File: src/rtl/ctf_frame_tx.sv
// ctf_frame_tx: "$CTF" uplink frame encoder with 8N1 UART serialiser.
// Frame: 24 43 54 46 LEN CHAN DATA[LEN] CRC0 CRC1 FE, CRC-16/CCITT-FALSE over DATA.
// Ports:
//   clk, rst                  system clock, synchronous active-high reset
//   req_valid/ready/chan/len  frame request handshake
//   dat_valid/ready/byte      payload byte stream handshake
//   txd                       serial output, idle high
//   busy, frame_done          frame in progress, end-of-frame pulse
module ctf_frame_tx #(
    parameter int CLKS_PER_BIT = 69,
    parameter int STOP_BITS    = 1
) (
    input  logic       clk,
    input  logic       rst,
    input  logic       req_valid,
    output logic       req_ready,
    input  logic [7:0] req_chan,
    input  logic [7:0] req_len,
    input  logic       dat_valid,
    output logic       dat_ready,
    input  logic [7:0] dat_byte,
    output logic       txd,
    output logic       busy,
    output logic       frame_done
);
    localparam int BW = $clog2(CLKS_PER_BIT);
    localparam logic [BW-1:0] BAUD_MAX = BW'(CLKS_PER_BIT - 1);
    localparam logic STOP_LAST = 1'(STOP_BITS - 1);

    localparam logic [3:0] S_IDLE = 4'd0;
    localparam logic [3:0] S_H0   = 4'd1;
    localparam logic [3:0] S_H1   = 4'd2;
    localparam logic [3:0] S_H2   = 4'd3;
    localparam logic [3:0] S_H3   = 4'd4;
    localparam logic [3:0] S_LEN  = 4'd5;
    localparam logic [3:0] S_CHAN = 4'd6;
    localparam logic [3:0] S_DATA = 4'd7;
    localparam logic [3:0] S_CRC0 = 4'd8;
    localparam logic [3:0] S_CRC1 = 4'd9;
    localparam logic [3:0] S_ENDB = 4'd10;

    localparam logic [1:0] PH_START = 2'd0;
    localparam logic [1:0] PH_DATA  = 2'd1;
    localparam logic [1:0] PH_STOP  = 2'd2;

    logic [3:0]    state;
    logic [3:0]    nxt_state;
    logic [7:0]    len_q;
    logic [7:0]    chan_q;
    logic [7:0]    cnt;
    logic [15:0]   crc;
    logic [7:0]    crc_sh;
    logic [3:0]    crc_cnt;
    logic          crc_fb;
    logic          tx_act;
    logic [1:0]    ph;
    logic [BW-1:0] bcnt;
    logic [2:0]    bit_cnt;
    logic          stop_cnt;
    logic [7:0]    tx_byte;
    logic          req_fire;
    logic          dat_fire;
    logic          byte_end;
    logic          nxt_load;
    logic          ld;
    logic [7:0]    nxt_byte;
    logic [7:0]    ld_byte;

    assign req_ready = (state == S_IDLE);
    assign busy      = ~req_ready;
    // In DATA the serialiser is idle only while waiting for a payload byte.
    assign dat_ready = (state == S_DATA) && !tx_act;
    assign req_fire  = req_valid & req_ready;
    assign dat_fire  = dat_valid & dat_ready;
    assign byte_end  = tx_act && (ph == PH_STOP) &&
                       (bcnt == BAUD_MAX) && (stop_cnt == STOP_LAST);
    assign crc_fb    = crc[15] ^ crc_sh[7];

    always_comb begin
        txd = 1'b1;
        if (tx_act) begin
            case (ph)
                PH_START: txd = 1'b0;
                PH_DATA:  txd = tx_byte[bit_cnt];
                default:  txd = 1'b1;
            endcase
        end
    end

    // Successor of the current frame field and the byte it carries.
    always_comb begin
        nxt_state = S_IDLE;
        nxt_byte  = 8'hFE;
        case (state)
            S_H0: begin
                nxt_state = S_H1;
                nxt_byte  = 8'h43;
            end
            S_H1: begin
                nxt_state = S_H2;
                nxt_byte  = 8'h54;
            end
            S_H2: begin
                nxt_state = S_H3;
                nxt_byte  = 8'h46;
            end
            S_H3: begin
                nxt_state = S_LEN;
                nxt_byte  = len_q;
            end
            S_LEN: begin
                nxt_state = S_CHAN;
                nxt_byte  = chan_q;
            end
            S_CHAN, S_DATA: begin
                if ((state == S_CHAN) ? (len_q == 8'd0) : (cnt == 8'd0)) begin
                    nxt_state = S_CRC0;
                    nxt_byte  = crc[15:8];
                end else begin
                    nxt_state = S_DATA;
                end
            end
            S_CRC0: begin
                nxt_state = S_CRC1;
                nxt_byte  = crc[7:0];
            end
            S_CRC1: begin
                nxt_state = S_ENDB;
                nxt_byte  = 8'hFE;
            end
            default: begin
                nxt_state = S_IDLE;
                nxt_byte  = 8'hFE;
            end
        endcase
    end

    // Fixed fields chain back-to-back; DATA and IDLE leave the serialiser idle.
    assign nxt_load = (nxt_state != S_IDLE) && (nxt_state != S_DATA);
    assign ld       = req_fire | dat_fire | (byte_end & nxt_load);
    assign ld_byte  = req_fire ? 8'h24 : (dat_fire ? dat_byte : nxt_byte);

    always_ff @(posedge clk) begin
        if (rst) begin
            state      <= S_IDLE;
            len_q      <= 8'd0;
            chan_q     <= 8'd0;
            cnt        <= 8'd0;
            frame_done <= 1'b0;
        end else begin
            frame_done <= 1'b0;
            if (req_fire) begin
                state  <= S_H0;
                len_q  <= req_len;
                chan_q <= req_chan;
                cnt    <= req_len;
            end else if (byte_end) begin
                state      <= nxt_state;
                frame_done <= (nxt_state == S_IDLE);
            end
            if (dat_fire) begin
                cnt <= cnt - 8'd1;
            end
        end
    end

    always_ff @(posedge clk) begin
        if (rst) begin
            tx_act   <= 1'b0;
            ph       <= PH_START;
            bcnt     <= '0;
            bit_cnt  <= 3'd0;
            stop_cnt <= 1'b0;
            tx_byte  <= 8'hFF;
        end else if (ld) begin
            tx_act   <= 1'b1;
            ph       <= PH_START;
            bcnt     <= '0;
            bit_cnt  <= 3'd0;
            stop_cnt <= 1'b0;
            tx_byte  <= ld_byte;
        end else if (byte_end) begin
            tx_act <= 1'b0;
        end else if (tx_act) begin
            if (bcnt == BAUD_MAX) begin
                bcnt <= '0;
                case (ph)
                    PH_START: begin
                        ph      <= PH_DATA;
                        bit_cnt <= 3'd0;
                    end
                    PH_DATA: begin
                        if (bit_cnt == 3'd7) begin
                            ph       <= PH_STOP;
                            stop_cnt <= 1'b0;
                        end else begin
                            bit_cnt <= bit_cnt + 3'd1;
                        end
                    end
                    default: stop_cnt <= 1'b1;
                endcase
            end else begin
                bcnt <= bcnt + 1'b1;
            end
        end
    end

    // Bit-serial CRC, one payload bit per clk, MSB first.
    always_ff @(posedge clk) begin
        if (rst) begin
            crc     <= 16'hFFFF;
            crc_sh  <= 8'd0;
            crc_cnt <= 4'd0;
        end else if (req_fire) begin
            crc     <= 16'hFFFF;
            crc_cnt <= 4'd0;
        end else if (dat_fire) begin
            crc_sh  <= dat_byte;
            crc_cnt <= 4'd8;
        end else if (crc_cnt != 4'd0) begin
            crc     <= {crc[14:0], 1'b0} ^ (crc_fb ? 16'h1021 : 16'h0000);
            crc_sh  <= {crc_sh[6:0], 1'b0};
            crc_cnt <= crc_cnt - 4'd1;
        end
    end
endmodule

File: config.mk
export PLATFORM = ihp-sg13g2
export DESIGN_NAME = ctf_frame_tx
export DESIGN_NICKNAME = d
export VERILOG_FILES = /design/src/rtl/ctf_frame_tx.sv
export SDC_FILE = /design/constraint.sdc
export NUM_CORES = 1
export LEC_CHECK = 0
export ABC_AREA = 1
export ABC_CLOCK_PERIOD_IN_PS = 2300
export BUFFER_PORTS_ARGS = -buffer_cell sg13g2_buf_1
export CAP_MARGIN = 10
export CORE_AREA = 20 20 193 196
export CTS_CLUSTER_DIAMETER = 60
export CTS_CLUSTER_SIZE = 7
export DETAILED_ROUTE_END_ITERATION = 8
export DIE_AREA = 0 0 213 216
export GPL_ROUTABILITY_DRIVEN = 0
export SLEW_MARGIN = 20
export SYNTH_ARGS = -nofsm -noshare
export SYNTH_HDL_FRONTEND = slang
export SYNTH_SLANG_ARGS = --single-unit
File: constraint.sdc
create_clock -name clk -period 2.3 [get_ports clk]
set_input_delay 0.115 -clock clk [delete_from_list [all_inputs] [get_ports clk]]
set_output_delay 0.115 -clock clk [all_outputs]
set_load 0.02 [all_outputs]
* After elaboration in Yosys (flattened, before gate mapping) *
Index checks and enable logic that the tools add are counted.

cells by class
  add/subtract/negate cells = 4
  multiply operators = 0
  divide/modulo/power cells = 0
  magnitude comparators = 1
  eq/ne operators = 16
  shift operators = 0
  multiplexer cells = 29
  bitwise gates (word level) = 13
  reduce and logical (&&, ||, !) cells = 29

operators by type and width
  cell                                                                    number
  8-bit two-way mux                                                       7
  8-bit case mux with 7 select lines                                      1
  4-bit case mux with 8 select lines                                      1
  4-bit by 3-bit equality test with 1-bit output (second input constant)  4
  8-bit zero test                                                         2
  16-bit by 13-bit bitwise XOR with 16-bit output                         1
  5-bit AND reduction                                                     3
  13-bit two-way mux                                                      1
  4-bit two-way mux                                                       3
  2-bit nonzero test                                                      5
  4-bit by 2-bit equality test with 1-bit output (second input constant)  2
  4-bit equality test (second input constant)                             2
  4-bit zero test                                                         2
  1-bit two-way mux                                                       8
  4-bit nonzero test                                                      2
  8-bit by 1-bit subtractor with 8-bit output (second input constant)     1
  7-bit by 1-bit adder with 7-bit output (second input constant)          1
  7-bit equality test (second input constant)                             1
  7-bit two-way mux                                                       1
  1-bit NOT                                                               6
  3-bit case mux with 2 select lines                                      1
  2-bit AND reduction                                                     3
  2-bit OR reduction                                                      3
  3-bit OR reduction                                                      2
  20 further kinds                                                        29

word-level totals
  register bits = 79
  latch bits = 0
  bits in writable memories = 0
  ROM bits = 0
  input port bits = 28
  output and inout port bits = 5
  word-level logic and storage cells = 108
  memories kept = 0

* Depth between registers and ports, before layout *
Gate-level depths: netlist of the first run.

  word-level depth = 9
  mapped depth = 16
  mapped depth without buffers = 14

* Worst setup path before layout of the first run *
OpenSTA, ideal clock, no wires.

  kind = register -> register
  start point = reg state[0]
  end point = reg crc[9]
  setup time = 0.122 ns
  arrival time = 1.258 ns
  required time = 2.178 ns
  path slack = 0.921 ns
  stages on the path, launching flop included = 12
  path buffers = 4
  period minus slack after synthesis = 1.379 ns
  cell sequence = dfrbpq_1 > buf_2 > nand2_1 > nor3_1 > nand2_1 > buf_2 > inv_1 > nor2_1 > buf_2 > buf_2 > a21oi_1 > o21ai_1

between the ends
  longest elaborated chain between the ends = 5
  elaborated cells between the ends (all ways) = 8
  those cells by class = eq/ne (1); bitwise (3); reduce/logical (4)

ends and longest elaborated chain
  what                                            line  RTL
  start, declared                                 46    logic [3:0] state;
  start signal, assigned                          158   state <= nxt_state;
  4-bit by 3-bit equality test with 1-bit output  72    assign dat_ready = (state == S_DATA) && !tx_act;
  1-bit logical AND                               72
  named net dat_ready                             20    output logic dat_ready,
  1-bit bitwise AND                               74    assign dat_fire = dat_valid & dat_ready;
  1-bit NOT (no source line)                      --
  2-bit AND reduction (no source line)            --
  end signal, assigned                            221   crc <= {crc[14:0], 1'b0} ^ (crc_fb ? 16'h1021 : 16'h0000);
  end, declared                                   51    logic [15:0] crc;

The timed path passes the listed nets, and every way through them passes these cells.
A chain may end at the register's enable or synchronous reset.

* Worst setup path after layout of the first run *
  start point = reg state[1]
  end point = reg crc[0]

between the ends
  longest elaborated chain between the ends = 5
  elaborated cells between the ends (all ways) = 8
  those cells by class = eq/ne (1); bitwise (3); reduce/logical (4)

ends and longest elaborated chain
  what                                            line
  4-bit by 3-bit equality test with 1-bit output  72
  1-bit logical AND                               72
  1-bit bitwise AND                               74
  1-bit NOT (no source line)                      --
  2-bit AND reduction (no source line)            --

Several ways; a longest one is shown, not always the timed one.

==> metrics.md, run 1 <==
| Metric | Value |
|---|---|
| Outcome | finished with violations |
| Failing checks | max-fanout violations |
| Post-synth top area cell | dfrbpq_1 |
| Min cycle time layout | about 1800 ps |
| Finished Layout Cells | 661 |
| N_taps | 0 |
| Final setup viols | 0 |
| Max_slew headroom | 82.65% |
| Dpl hpwl | 12.13 mm |
| Final Hold Vio Count | 0 |
| Syn. warnings | 1 |
| Initial DRC count | about 130 |
| Worst endpoint data arrival time | 1940 ps |
| TritonCTS clock tree | done |
| Reg-to-reg setup timing slack | 520 ps |
| VDD IR max | 4.794 mV |
| Via density | 5.564 |
| Worst skew pair latency | 300 ps |
| Full die area | 46010 sq um |
| Area delta synth->final | 20.30% |
| Initial Utilization | 26.15% |
| ANT cells | 0 |
| Mapped cell area | slightly below 8000 sq um |
| Least-Margin Pin Slew | 434.9 ps |
| WL final | 14.92 mm |
| Drt wl/cell | around 23 um |
| Final core utilization | 31.46% |
| Mapped Cells | 526 |
| Yosys cell types | 29 |
| Reg clk slew, reported paths | 30 ps |
| Cell Area, Placed | 8461 sq um |
| Pre-antenna DRT Iters | 4 |
| Crit end category | register |
| Gr usage total | between 4 and 5% |
| Fin crit share | between 70% and 80% |
| Routed via count | 3678 |
| Antenna violations before repair | 0 |
| Antenna Nets Post-Route | 0 |
| CP Max Fanout | 8 |
| Flops & latches, synth | 79 |
| Unrepaired setup endpoints after global routing | false |
| Die Span Y | between 200 and 250 um |
| Max clock buf depth | 2 |
| Buffers on Ports | 32 |
| Skew final | 6.984 ps |
| Vias in the first global route | 3761 |
| Nets@finish | 690 |
| Htree depth | 4 |
| # IOs | 33 |
| Sequential fraction of the synthesis area | 50.35% |
| Synth top area share | 50.35% |
| Fraction of layout cells with a size suffix above 1 | 5.749% |
| Max Freq | 0.5607 GHz |
| Average cell area after synthesis | 14.62 sq um |
| Power per Cell Area | 388.2 nW/um^2 |
| Setup TNS | 0 ps |
| Clock Sinks | ~80 |
| Root Buffer | buf_8 |
| Startpoint Class | register |
| Number of remaining DRC errors | 0 |
| WS Path Type | reg -> reg |
| Core area | between 20000 and 30000 sq um |
| Synth area leaders | dfrbpq_1, a21oi_1, nand2_1 |
| Final-report max-slew violation count | 0 |
| Cell Rows | 45 |
| Hold crit path type | in -> reg |
| Max-fanout violation count | 1 |
| Inst Count DP | ~640 |
| Die W | ~210 um |
| Leak | roughly 1300 nW |
| Remaining Overflow, GRT | 0 |
| Total of max-cap violations | 0 |
| Worst Path Required | about 2500 ps |
| Largest net degree at the start of global routing | 17 |
| Num CTS Buffers | 17 |
| Final Cell Area | 9248 sq um |
| First-pass GRT wire length | approximately 24 mm |
## layout make-up
type	count	area (sq um)
clock buffers	17	749.3
clock inverters	1	5.443
fillers	1966	20150
inverters	70	404.6
multi-input cells	353	3177
flip-flops and latches	79	3870
tie cells	79	573.4
repair buffers	62	468.1
## where the power goes
part	internal (mW)	switching, mW
clock network	1.04	0.441
logic	0.0667	0.135
registers	1.88	0.0268
total	2.99	0.602
## per-stage QoR
step                setup slack, ps  hold WS [ps]  total power [mW]
floorplan                     920.6         218.1             2.052
global placement              625.9         277.3             2.118
detailed placement            543.3         277.8             2.119
CTS                           504.5         6.614             3.620
global route                  327.3         11.25             3.706
finish                        516.4         19.36             3.590
## synthesized netlist by cell type
library cell / n
tiehi: 1
inv_1: 63
and2_1: 1
buf_1: 11
nand2_1: 84
nand2b_1: 8
nand2_2: 6
nor2b_1: 7
nand4_1: 3
a21o_1: 1
inv_2: 4
a22oi_1: 15
a21oi_1: 75
inv_4: 3
nor3_2: 2
nor4_1: 6
dfrbpq_1: 79
buf_2: 8
nand3_1: 23
buf_8: 2
buf_4: 2
nor2_1: 40
nor3_1: 11
o21ai_1: 43
nor2_2: 6
xor2_1: 3
a221oi_1: 5
xnor2_1: 12
and3_1: 2
## critical path: stages (launching register included)
cell and delay, ps:
dfrbpq_1 180, buf_1 160, nand2_1 100, nor3_1 140, nand2_1 220, inv_1 210, nor2_1 170, buf_1 160
buf_1 170, nand2b_1 60, nand3_1 80
## layout by cell type, fill, tap and decap left out, drive strengths merged, types with 2 or more instances in the layout
master and instances:
dfrbpq 79, o21ai 43, and3 2, nor2 46, nor4 6, a22oi 15, inv 71, xor2 3
a221oi 5, tiehi 79, nor3 13, nor2b 7, buf 77, nand3 23, a21oi 75, dlygate4sd3 2
nand4 3, nand2 90, nand2b 8, xnor2 12
## routing by layer
metal / track usage [%] / routed length [um] / vias up
Metal5: 0 / 23 / -
Metal4: 0.2837 / 733 / 2
Metal2: 10.55 / 7250 / 1607
Metal1: - / - / 1989
Metal3: 7.708 / 6910 / 80
## final timing paths
check | startpoint | cells past startpoint | endpoint
hold / removal | req_len[5] | 3 | cnt[5]
setup / recovery | state[1] | 10 | crc[0]
hold reg to reg | crc_cnt[0] | 1 | crc_cnt[0]
setup reg to reg | state[1] | 10 | crc[0]
## flip-flops by register name, summed over array words and instances (netlist names)
signal and flops:
bcnt 7, tx_act 1, crc_cnt 4, stop_cnt 1, crc_sh 8, len_q 8, tx_byte 8, crc 16
chan_q 8, cnt 8, ph 2, frame_done 1, state 4, bit_cnt 3
## what timing repair did
| item | in CTS | in global routing |
|---|---|---|
| setup buffers | 0 | 0 |
| resized for setup | 0 | 0 |
| hold buffers | 2 | 0 |
| endpoints found under the hold margin | 2 | 0 |
## kinds of logic after synthesis
| kind of cell | Yosys count | synth area share [%] |
|---|---|---|
| other cells | 1 | 0.09441 |
| xor+xnor | 15 | 2.832 |
| simple gates | 199 | 21.34 |
| buf+inv | 93 | 8.238 |
| compound gates | 139 | 17.15 |
| flops | 79 | 50.35 |
No activity file was read; power rests on OpenSTA's default activity.
==> run 2, diff against run 1 <==
--- a/config.mk
+++ b/config.mk
@@ -5,15 +5,15 @@
 export SDC_FILE = /design/constraint.sdc
 export NUM_CORES = 1
 export LEC_CHECK = 0
-export ABC_AREA = 1
-export ABC_CLOCK_PERIOD_IN_PS = 2300
+export ABC_AREA = 0
+export ABC_CLOCK_PERIOD_IN_PS = 1500
 export BUFFER_PORTS_ARGS = -buffer_cell sg13g2_buf_1
 export CAP_MARGIN = 10
-export CORE_AREA = 20 20 193 196
+export CORE_AREA = 20 20 197 200
 export CTS_CLUSTER_DIAMETER = 60
 export CTS_CLUSTER_SIZE = 7
 export DETAILED_ROUTE_END_ITERATION = 8
-export DIE_AREA = 0 0 213 216
+export DIE_AREA = 0 0 217 220
 export GPL_ROUTABILITY_DRIVEN = 0
 export SLEW_MARGIN = 20
 export SYNTH_ARGS = -nofsm -noshare
==> constraint.sdc (replaced) <==
create_clock -name clk -period 1.5 [get_ports clk]
set_input_delay 0.075 -clock clk [delete_from_list [all_inputs] [get_ports clk]]
set_output_delay 0.075 -clock clk [all_outputs]
set_load 0.02 [all_outputs]
==> run 2 against run 1 <==
The flow still finishes with violations (max-fanout violations). Die area increased by 3.8%. Synthesized cell count decreased by 2.9%. Non-clock buffer count increased by 44. Via count increased by 6.0%. Critical path depth decreased by 2. Design area increased by 6.6%. Clock skew increased by 15 ps. First-iteration DRC count increased by 93%. Sequential cell count unchanged. Critical endpoint is now tx_byte[3].
==> metrics.md, run 2 <==
| Metric | Value |
|---|---|
| Max Freq | 0.7263 GHz (+30%) |
| Area delta synth->final | 23.30% |
| FF-to-FF Start | bcnt[3] |
| Synth area leaders | dfrbpq_1, nand2_1, a21oi_1 |
| Hold Slack | 37.88 ps (+18.52 ps) |
| Drt wl/cell | 23.14 um (+2.6%) |
| Fraction of layout cells with a size suffix above 1 | 6.083% (+0.33 points) |
| Worst skew pair latency | 310 ps (about the same) |
| Reg clk slew, reported paths | 30 ps (about the same) |
| Final worst setup slack | 123.2 ps (-393.1 ps) |
| Antenna Nets Post-Route | 0 (unchanged) |
| Remaining Overflow, GRT | 0 (unchanged) |
| Vias in the first global route | 3937 (+4.7%) |
| Worst Path Required | 1680 ps (-780 ps) |
| Leak | 1345 nW (+3.8%) |
| Mapped Cells | 511 (-2.9%) |
| Reg-to-reg setup timing slack | 120 ps (-390 ps) |
| Number of remaining DRC errors | 0 (unchanged) |
| Startpoint Class | register |
| Mapped cell area | 7998 sq um (+4.0%) |
| Filler Cell Count | 2064 (+5.0%) |
| Cell Rows | 46 (+2.2%) |
| VDD IR max | 10.86 mV (+130%) |
| Worst r2r path cells | 8 (-2) |
| Die W | 217 um (+1.9%) |
| Full die area | 47740 sq um (+3.8%) |
| Post-synth top area cell | dfrbpq_1 |
| Failing checks | max-fanout violations |
| First-pass GRT wire length | 24.79 mm (+5.1%) |
| Num CTS Buffers | 17 (unchanged) |
| WHS Endpoint | crc_sh[1] |
| Hold crit path type | in -> reg |
| Root Buffer | buf_8 |
| Sequential fraction of the synthesis area | 48.39% (-2.0 points) |
| Antenna violations before repair | 0 (unchanged) |
| Clock Sinks | 79 (unchanged) |
| Die Span Y | 220 um (+1.9%) |
| Finished Layout Cells | 674 (+2.0%) |
| Crit end category | register |
| Critical path's top delay family | simple AND/OR/NAND/NOR gates |
| Yosys cell types | 36 (+24%) |
| Multi-input combinational cell area | 3574 sq um (+13%) |
| Fin crit share | 91.79% (+14 points) |
| TritonCTS clock tree | done |
| Overall Power | 5.539 mW (+54%) |
| Routed via count | 3897 (+6.0%) |
| Dpl hpwl | 12.41 mm (+2.2%) |
| Largest Register | crc |
| Gr usage total | 4.540% (-0.022 points) |
| Initial DRC count | 243 (+93%) |
| Final Cell Area | 9861 sq um (+6.6%) |
| Buf+Inv Stages, Crit Path | 2 (-2) |
| Total of max-cap violations | 0 (unchanged) |
| Initial Utilization | 26.04% (-0.11 points) |
| Core area | 30710 sq um (+4.5%) |
| Worst endpoint data arrival time | 1560 ps (-380 ps) |
| DP Worst Slack | 132.4 ps (-410.8 ps) |
| Metal4 routed WL | 650 um (-11%) |
| WS Path Type | reg -> reg |
| CP peak stage delay | 210 ps (about the same) |
| Via density | 5.782 (+3.9%) |
| Main synth FF type | dfrbpq_1 |
| Average cell area after synthesis | 15.65 sq um (+7.1%) |
| Least-Margin Pin Slew | 270.6 ps (-164.3 ps) |
| Min cycle time layout | 1377 ps (-406.9 ps) |
| N_taps | 0 (unchanged) |
| Register area | 3870 sq um (unchanged) |
| Flops & latches, synth | 79 (unchanged) |
| Skew final | 21.94 ps (+14.95 ps) |
| Buffers on Ports | 32 (unchanged) |
| Setup TNS | 0 ps (unchanged) |
| # IOs | 33 (unchanged) |
| CP max-delay cell | dfrbpq_1 |
| Most common cell in the synthesized netlist | nand2_1 |
| Max reg flops | 16 (unchanged) |
| Max-fanout violation count | 1 (unchanged) |
| Worst-path cell chain | nor2_1 > nand4_1 > buf_1 > nor2b_2 > nand3_1 > buf_4 > a22oi_1 > nand2b_1 |
| Final setup viols | 0 (unchanged) |
| Final-report max-slew violation count | 0 (unchanged) |
| Largest net degree at the start of global routing | 17 (unchanged) |
| Max_slew headroom | 89.21% (+6.6 points) |
| Cell Area, Placed | 8762 sq um (+3.6%) |
| Min-delay src | dat_byte[1] |
| Inst Count DP | 634 (-1.1%) |
| Final core utilization | 32.11% (+0.64 points) |
| Max clock buf depth | 2 (unchanged) |
| R2r endpoint | tx_byte[3] |
| Power per Cell Area | 561.7 nW/um^2 (+45%) |
| WL Metal3 | 6.897 mm (-0.19%) |
| Leading cell type in the layout, fill and taps excluded | nand2_1 |
| ANT cells | 0 (unchanged) |
| WL final | 15.60 mm (+4.6%) |
| Hold Path Stages | 5 (+2) |
| Most frequent cells in the layout | nand2_1, dfrbpq_1, tiehi |
| Outcome | finished with violations |
| CP Max Fanout | 7 (-1) |
| Final Hold Vio Count | 0 (unchanged) |
| WL Metal2 | 8.051 mm (+11%) |
| Commonest cells post-synth | nand2_1, dfrbpq_1, a21oi_1, nor2_1, o21ai_1 |
| Nets@finish | 703 (+1.9%) |
| Htree depth | 4 (unchanged) |
| Syn. warnings | 1 (unchanged) |
| Synth top area share | 48.39% (-2.0 points) |
| Pre-antenna DRT Iters | 4 (unchanged) |
-- run 2: area by class of cell --
type / instances / area share [%]
clock buffer: 17 / 7.599
inverter: 15 / 0.8280
sequential: 79 / 39.25
clock inverter: 1 / 0.05520
timing repair buffer: 106 / 10.21
multi-input combinational: 377 / 36.25
tie: 79 / 5.814
-- run 2: tightest hold or removal path: stages --
cell	delay, ps
buf_1	70
nand2_1	40
a21oi_1	50
a21oi_1	40
nor2_1	30
-- run 2: cell families (layout without fill, tap and decap cells) --
kind of cell | after synthesis | after routing | synth area share [%]
DFF | 79 | 79 | 48.39
AOI/OAI and AO/OA | 117 | 117 | 14.86
xor gates and xnor gates | 11 | 11 | 1.996
other | 1 | 79 | 0.09075
muxes | 4 | 4 | 1.407
buffers and inverters | 54 | 139 | 6.897
and+or+nand+nor | 245 | 245 | 26.36
-- run 2: layer usage --
| layer | global-route usage (%) | part of all wire, % | up-vias |
|---|---|---|---|
| Metal4 | 0 | 4.2 | 0 |
| Metal2 | 11.32 | 52 | 1740 |
| Metal3 | 7.295 | 44 | 90 |
| Metal5 | 0 | 0 | - |
| Metal1 | - | - | 2067 |
-- run 2: what timing repair did --
action                                 in CTS  in global routing
gates resized for setup                     0                  1
hold buffers                               19                  0
endpoints found under the hold margin      23                  0
setup buffers                               0                  3
setup endpoints to repair                   0                  6
-- run 2: worst max path at each step --
stage                     startpoint  slack [ps]  depth (start not counted)          to
after floorplan             state[0]         170                          7  tx_byte[1]
after global placement        cnt[5]         140                          6  tx_byte[4]
after detailed placement      cnt[5]         130                          7  tx_byte[3]
after CTS                     cnt[5]         120                          7  tx_byte[3]
after global routing        len_q[4]         -10                          8  tx_byte[4]
final                        bcnt[3]         120                          8  tx_byte[3]
-- run 2: power breakdown --
| group | switching (mW) | total [mW] | internal (mW) |
|---|---|---|---|
| combinational | 0.202 | 0.347 | 0.144 |
| clock | 0.677 | 2.27 | 1.60 |
| sequential | 0.0421 | 2.92 | 2.88 |
==> run 3, diff against run 2 <==
--- a/config.mk
+++ b/config.mk
@@ -9,12 +9,13 @@
 export ABC_CLOCK_PERIOD_IN_PS = 1500
 export BUFFER_PORTS_ARGS = -buffer_cell sg13g2_buf_1
 export CAP_MARGIN = 10
-export CORE_AREA = 20 20 197 200
+export CORE_AREA = 18 18 195 198
 export CTS_CLUSTER_DIAMETER = 60
 export CTS_CLUSTER_SIZE = 7
 export DETAILED_ROUTE_END_ITERATION = 8
-export DIE_AREA = 0 0 217 220
+export DIE_AREA = 0 0 213 216
 export GPL_ROUTABILITY_DRIVEN = 0
+export PLACE_DENSITY_LB_ADDON = 0.08
 export SLEW_MARGIN = 20
 export SYNTH_ARGS = -nofsm -noshare
 export SYNTH_HDL_FRONTEND = slang
==> run 3 against run 2 <==
The flow still finishes with violations (max-fanout violations). Setup slack worse by 87 ps. Wire length increased by 13%. Non-clock buffer count grew 13. Global-route usage is 0.77 points higher.
==> metrics.md, run 3 (synthesis results as in run 2) <==
| Metric | Value |
|---|---|
| Outcome | finished with violations |
| CP peak stage delay | 300 ps (+90 ps) |
| ANT cells | 0 (unchanged) |
| CP Max Fanout | 8 (+1) |
| DP Worst Slack | -71.99 ps (-204.4 ps) |
| Full die area | 46010 sq um (-3.6%) |
| Setup TNS | 0 ps (unchanged) |
| Fin crit share | 97.61% (+5.8 points) |
| Final Cell Area | 10030 sq um (+1.7%) |
| Worst-path cell chain | buf_2 > buf_1 > nor2b_1 > and2_1 > a221oi_1 > a221oi_1 > or3_1 |
| Antenna violations before repair | 0 (unchanged) |
| # IOs | 33 (unchanged) |
| Via density | 5.737 (-0.78%) |
| Routed via count | 3941 (+1.1%) |
| Vias in the first global route | 4093 (+4.0%) |
| Most frequent cells in the layout | nand2_1, buf_1, tiehi |
| Pre-antenna DRT Iters | 4 (unchanged) |
| WS Path Type | reg -> reg |
| Final Hold Vio Count | 0 (unchanged) |
| Overall Power | 5.586 mW (+0.85%) |
| Dpl hpwl | 14.11 mm (+14%) |
| Leading cell type in the layout, fill and taps excluded | nand2_1 |
| Nets@finish | 716 (+1.8%) |
| Largest net degree at the start of global routing | 17 (unchanged) |
| Cell Area, Placed | 8860 sq um (+1.1%) |
| Max clock buf depth | 2 (unchanged) |
| Crit path top cell by count | a221oi_1 |
| Metal4 routed WL | 367 um (-44%) |
| Crit end category | register |
| Num CTS Buffers | 17 (unchanged) |
| Gr usage total | 5.307% (+0.77 points) |
| Worst Path Required | 1690 ps (about the same) |
| Area delta synth->final | 25.36% |
| Initial Utilization | 25.49% (-0.55 points) |
| Leak | 1376 nW (+2.3%) |
| Final setup viols | 0 (unchanged) |
| Die W | 213 um (-1.8%) |
| Core area | 31380 sq um (+2.2%) |
| Max-fanout violation count | 1 (unchanged) |
| Min cycle time layout | 1464 ps (+87.31 ps) |
| VDD IR max | 10.61 mV (-2.3%) |
| WL Metal3 | 8.000 mm (+16%) |
| Cell Rows | 47 (+2.2%) |
| Hold crit path type | in -> reg |
| Largest Register | crc |
| WL final | 17.63 mm (+13%) |
| Worst endpoint data arrival time | 1650 ps (+90 ps) |
| Total of max-cap violations | 0 (unchanged) |
| Initial DRC count | 152 (-37%) |
| Number of remaining DRC errors | 0 (unchanged) |
| Reg clk slew, reported paths | 30 ps (about the same) |
| Failing checks | max-fanout violations |
| WL Metal2 | 9.262 mm (+15%) |
| Final worst setup slack | 35.90 ps (-87.31 ps) |
| Power per Cell Area | 557.2 nW/um^2 (-0.81%) |
| Max Freq | 0.6830 GHz (-6.0%) |
| Htree depth | 4 (unchanged) |
| Least-Margin Pin Slew | 343.5 ps (+72.94 ps) |
| Buffers on Ports | 32 (unchanged) |
| Remaining Overflow, GRT | 0 (unchanged) |
| Max reg flops | 16 (unchanged) |
| Drt wl/cell | 25.66 um (+11%) |
| Die Span Y | 216 um (-1.8%) |
| Hold Slack | 6.390 ps (-31.49 ps) |
| Root Buffer | buf_8 |
| N_taps | 0 (unchanged) |
| Clock Sinks | 79 (unchanged) |
| CP max-delay cell | a221oi_1 |
| First-pass GRT wire length | 27.51 mm (+11%) |
| Skew final | 16.19 ps (-5.750 ps) |
| Antenna Nets Post-Route | 0 (unchanged) |
| Startpoint Class | register |
| Max_slew headroom | 86.30% (-2.9 points) |
| Worst skew pair latency | 310 ps (about the same) |
| TritonCTS clock tree | done |
| Fraction of layout cells with a size suffix above 1 | 8.297% (+2.2 points) |
| Final-report max-slew violation count | 0 (unchanged) |
[run 3: changes by cell type in the layout (fill, tap and decap cells not counted), moves of 2 or more]
| cell | change |
|---|---|
| buf_4 | +3 |
| nor2b_2 | +2 |
| buf_1 | +4 |
| buf_2 | +6 |
| dfrbpq_1 | -2 |
| nor2b_1 | -2 |
| dfrbpq_2 | +2 |
| nor4_2 | +2 |
| nor4_1 | -2 |
[run 3: area by class of cell]
cell class / instances / area [sq um]
fill: 2124 / 21360
sequential: 79 / 3874
multi-input combinational: 377 / 3602
timing repair buffer: 119 / 1141
clock buffer: 17 / 749.3
tie: 79 / 573.4
inverter: 15 / 81.65
clock inverter: 1 / 5.443
[run 3: path summary, 6_finish.rpt]
kind | from | endpoint | slack (ps) | depth (start not counted)
worst min register to register | crc_cnt[0] | crc_cnt[0] | 300 | 1
worst max-delay path | state[1] | tx_byte[1] | 40 | 7
worst max register to register | state[1] | tx_byte[1] | 40 | 7
worst min-delay path | dat_byte[6] | tx_byte[6] | 6 | 3
[run 3: critical path, delay by kind of cell, from the launching register on]
| kind | cells | cell delay [ps] |
|---|---|---|
| and+or+nand+nor | 3 | 370 |
| DFF | 1 | 210 |
| AOI/OAI and AO/OA | 2 | 460 |
| buffers and inverters | 2 | 290 |
[run 3: where the power goes]
| group | switching, mW | total [mW] | internal (mW) |
|---|---|---|---|
| Combinational | 0.205 | 0.363 | 0.158 |
| Clock | 0.703 | 2.30 | 1.60 |
| Sequential | 0.0443 | 2.92 | 2.88 |
[run 3: metal layers]
layer   part of all wire [%]  global-route usage, %
Metal2                    53                  12.47
Metal3                    45                  9.014
Metal4                   2.1                0.05642
Metal5                     0                      0
[run 3: per-stage QoR]
step / util, % / instances
2_1_floorplan: - / 589
3_3_place_gp: 28.23 / 643
3_5_place_dp: 28.23 / 643
4_1_cts: 31.67 / 682
5_1_grt: 31.95 / 687
6_report: 31.95 / 687
[run 3: timing repair]
| action | 4_1_cts | 5_1_grt |
|---|---|---|
| setup endpoints to repair | 17 | 37 |
| hold endpoints to repair | 21 | 0 |
| pin swaps | 2 | 7 |
| hold buffers | 18 | 0 |
| setup buffers | 3 | 5 |
| gates resized for setup | 3 | 9 |
| cloned | 0 | 0 |
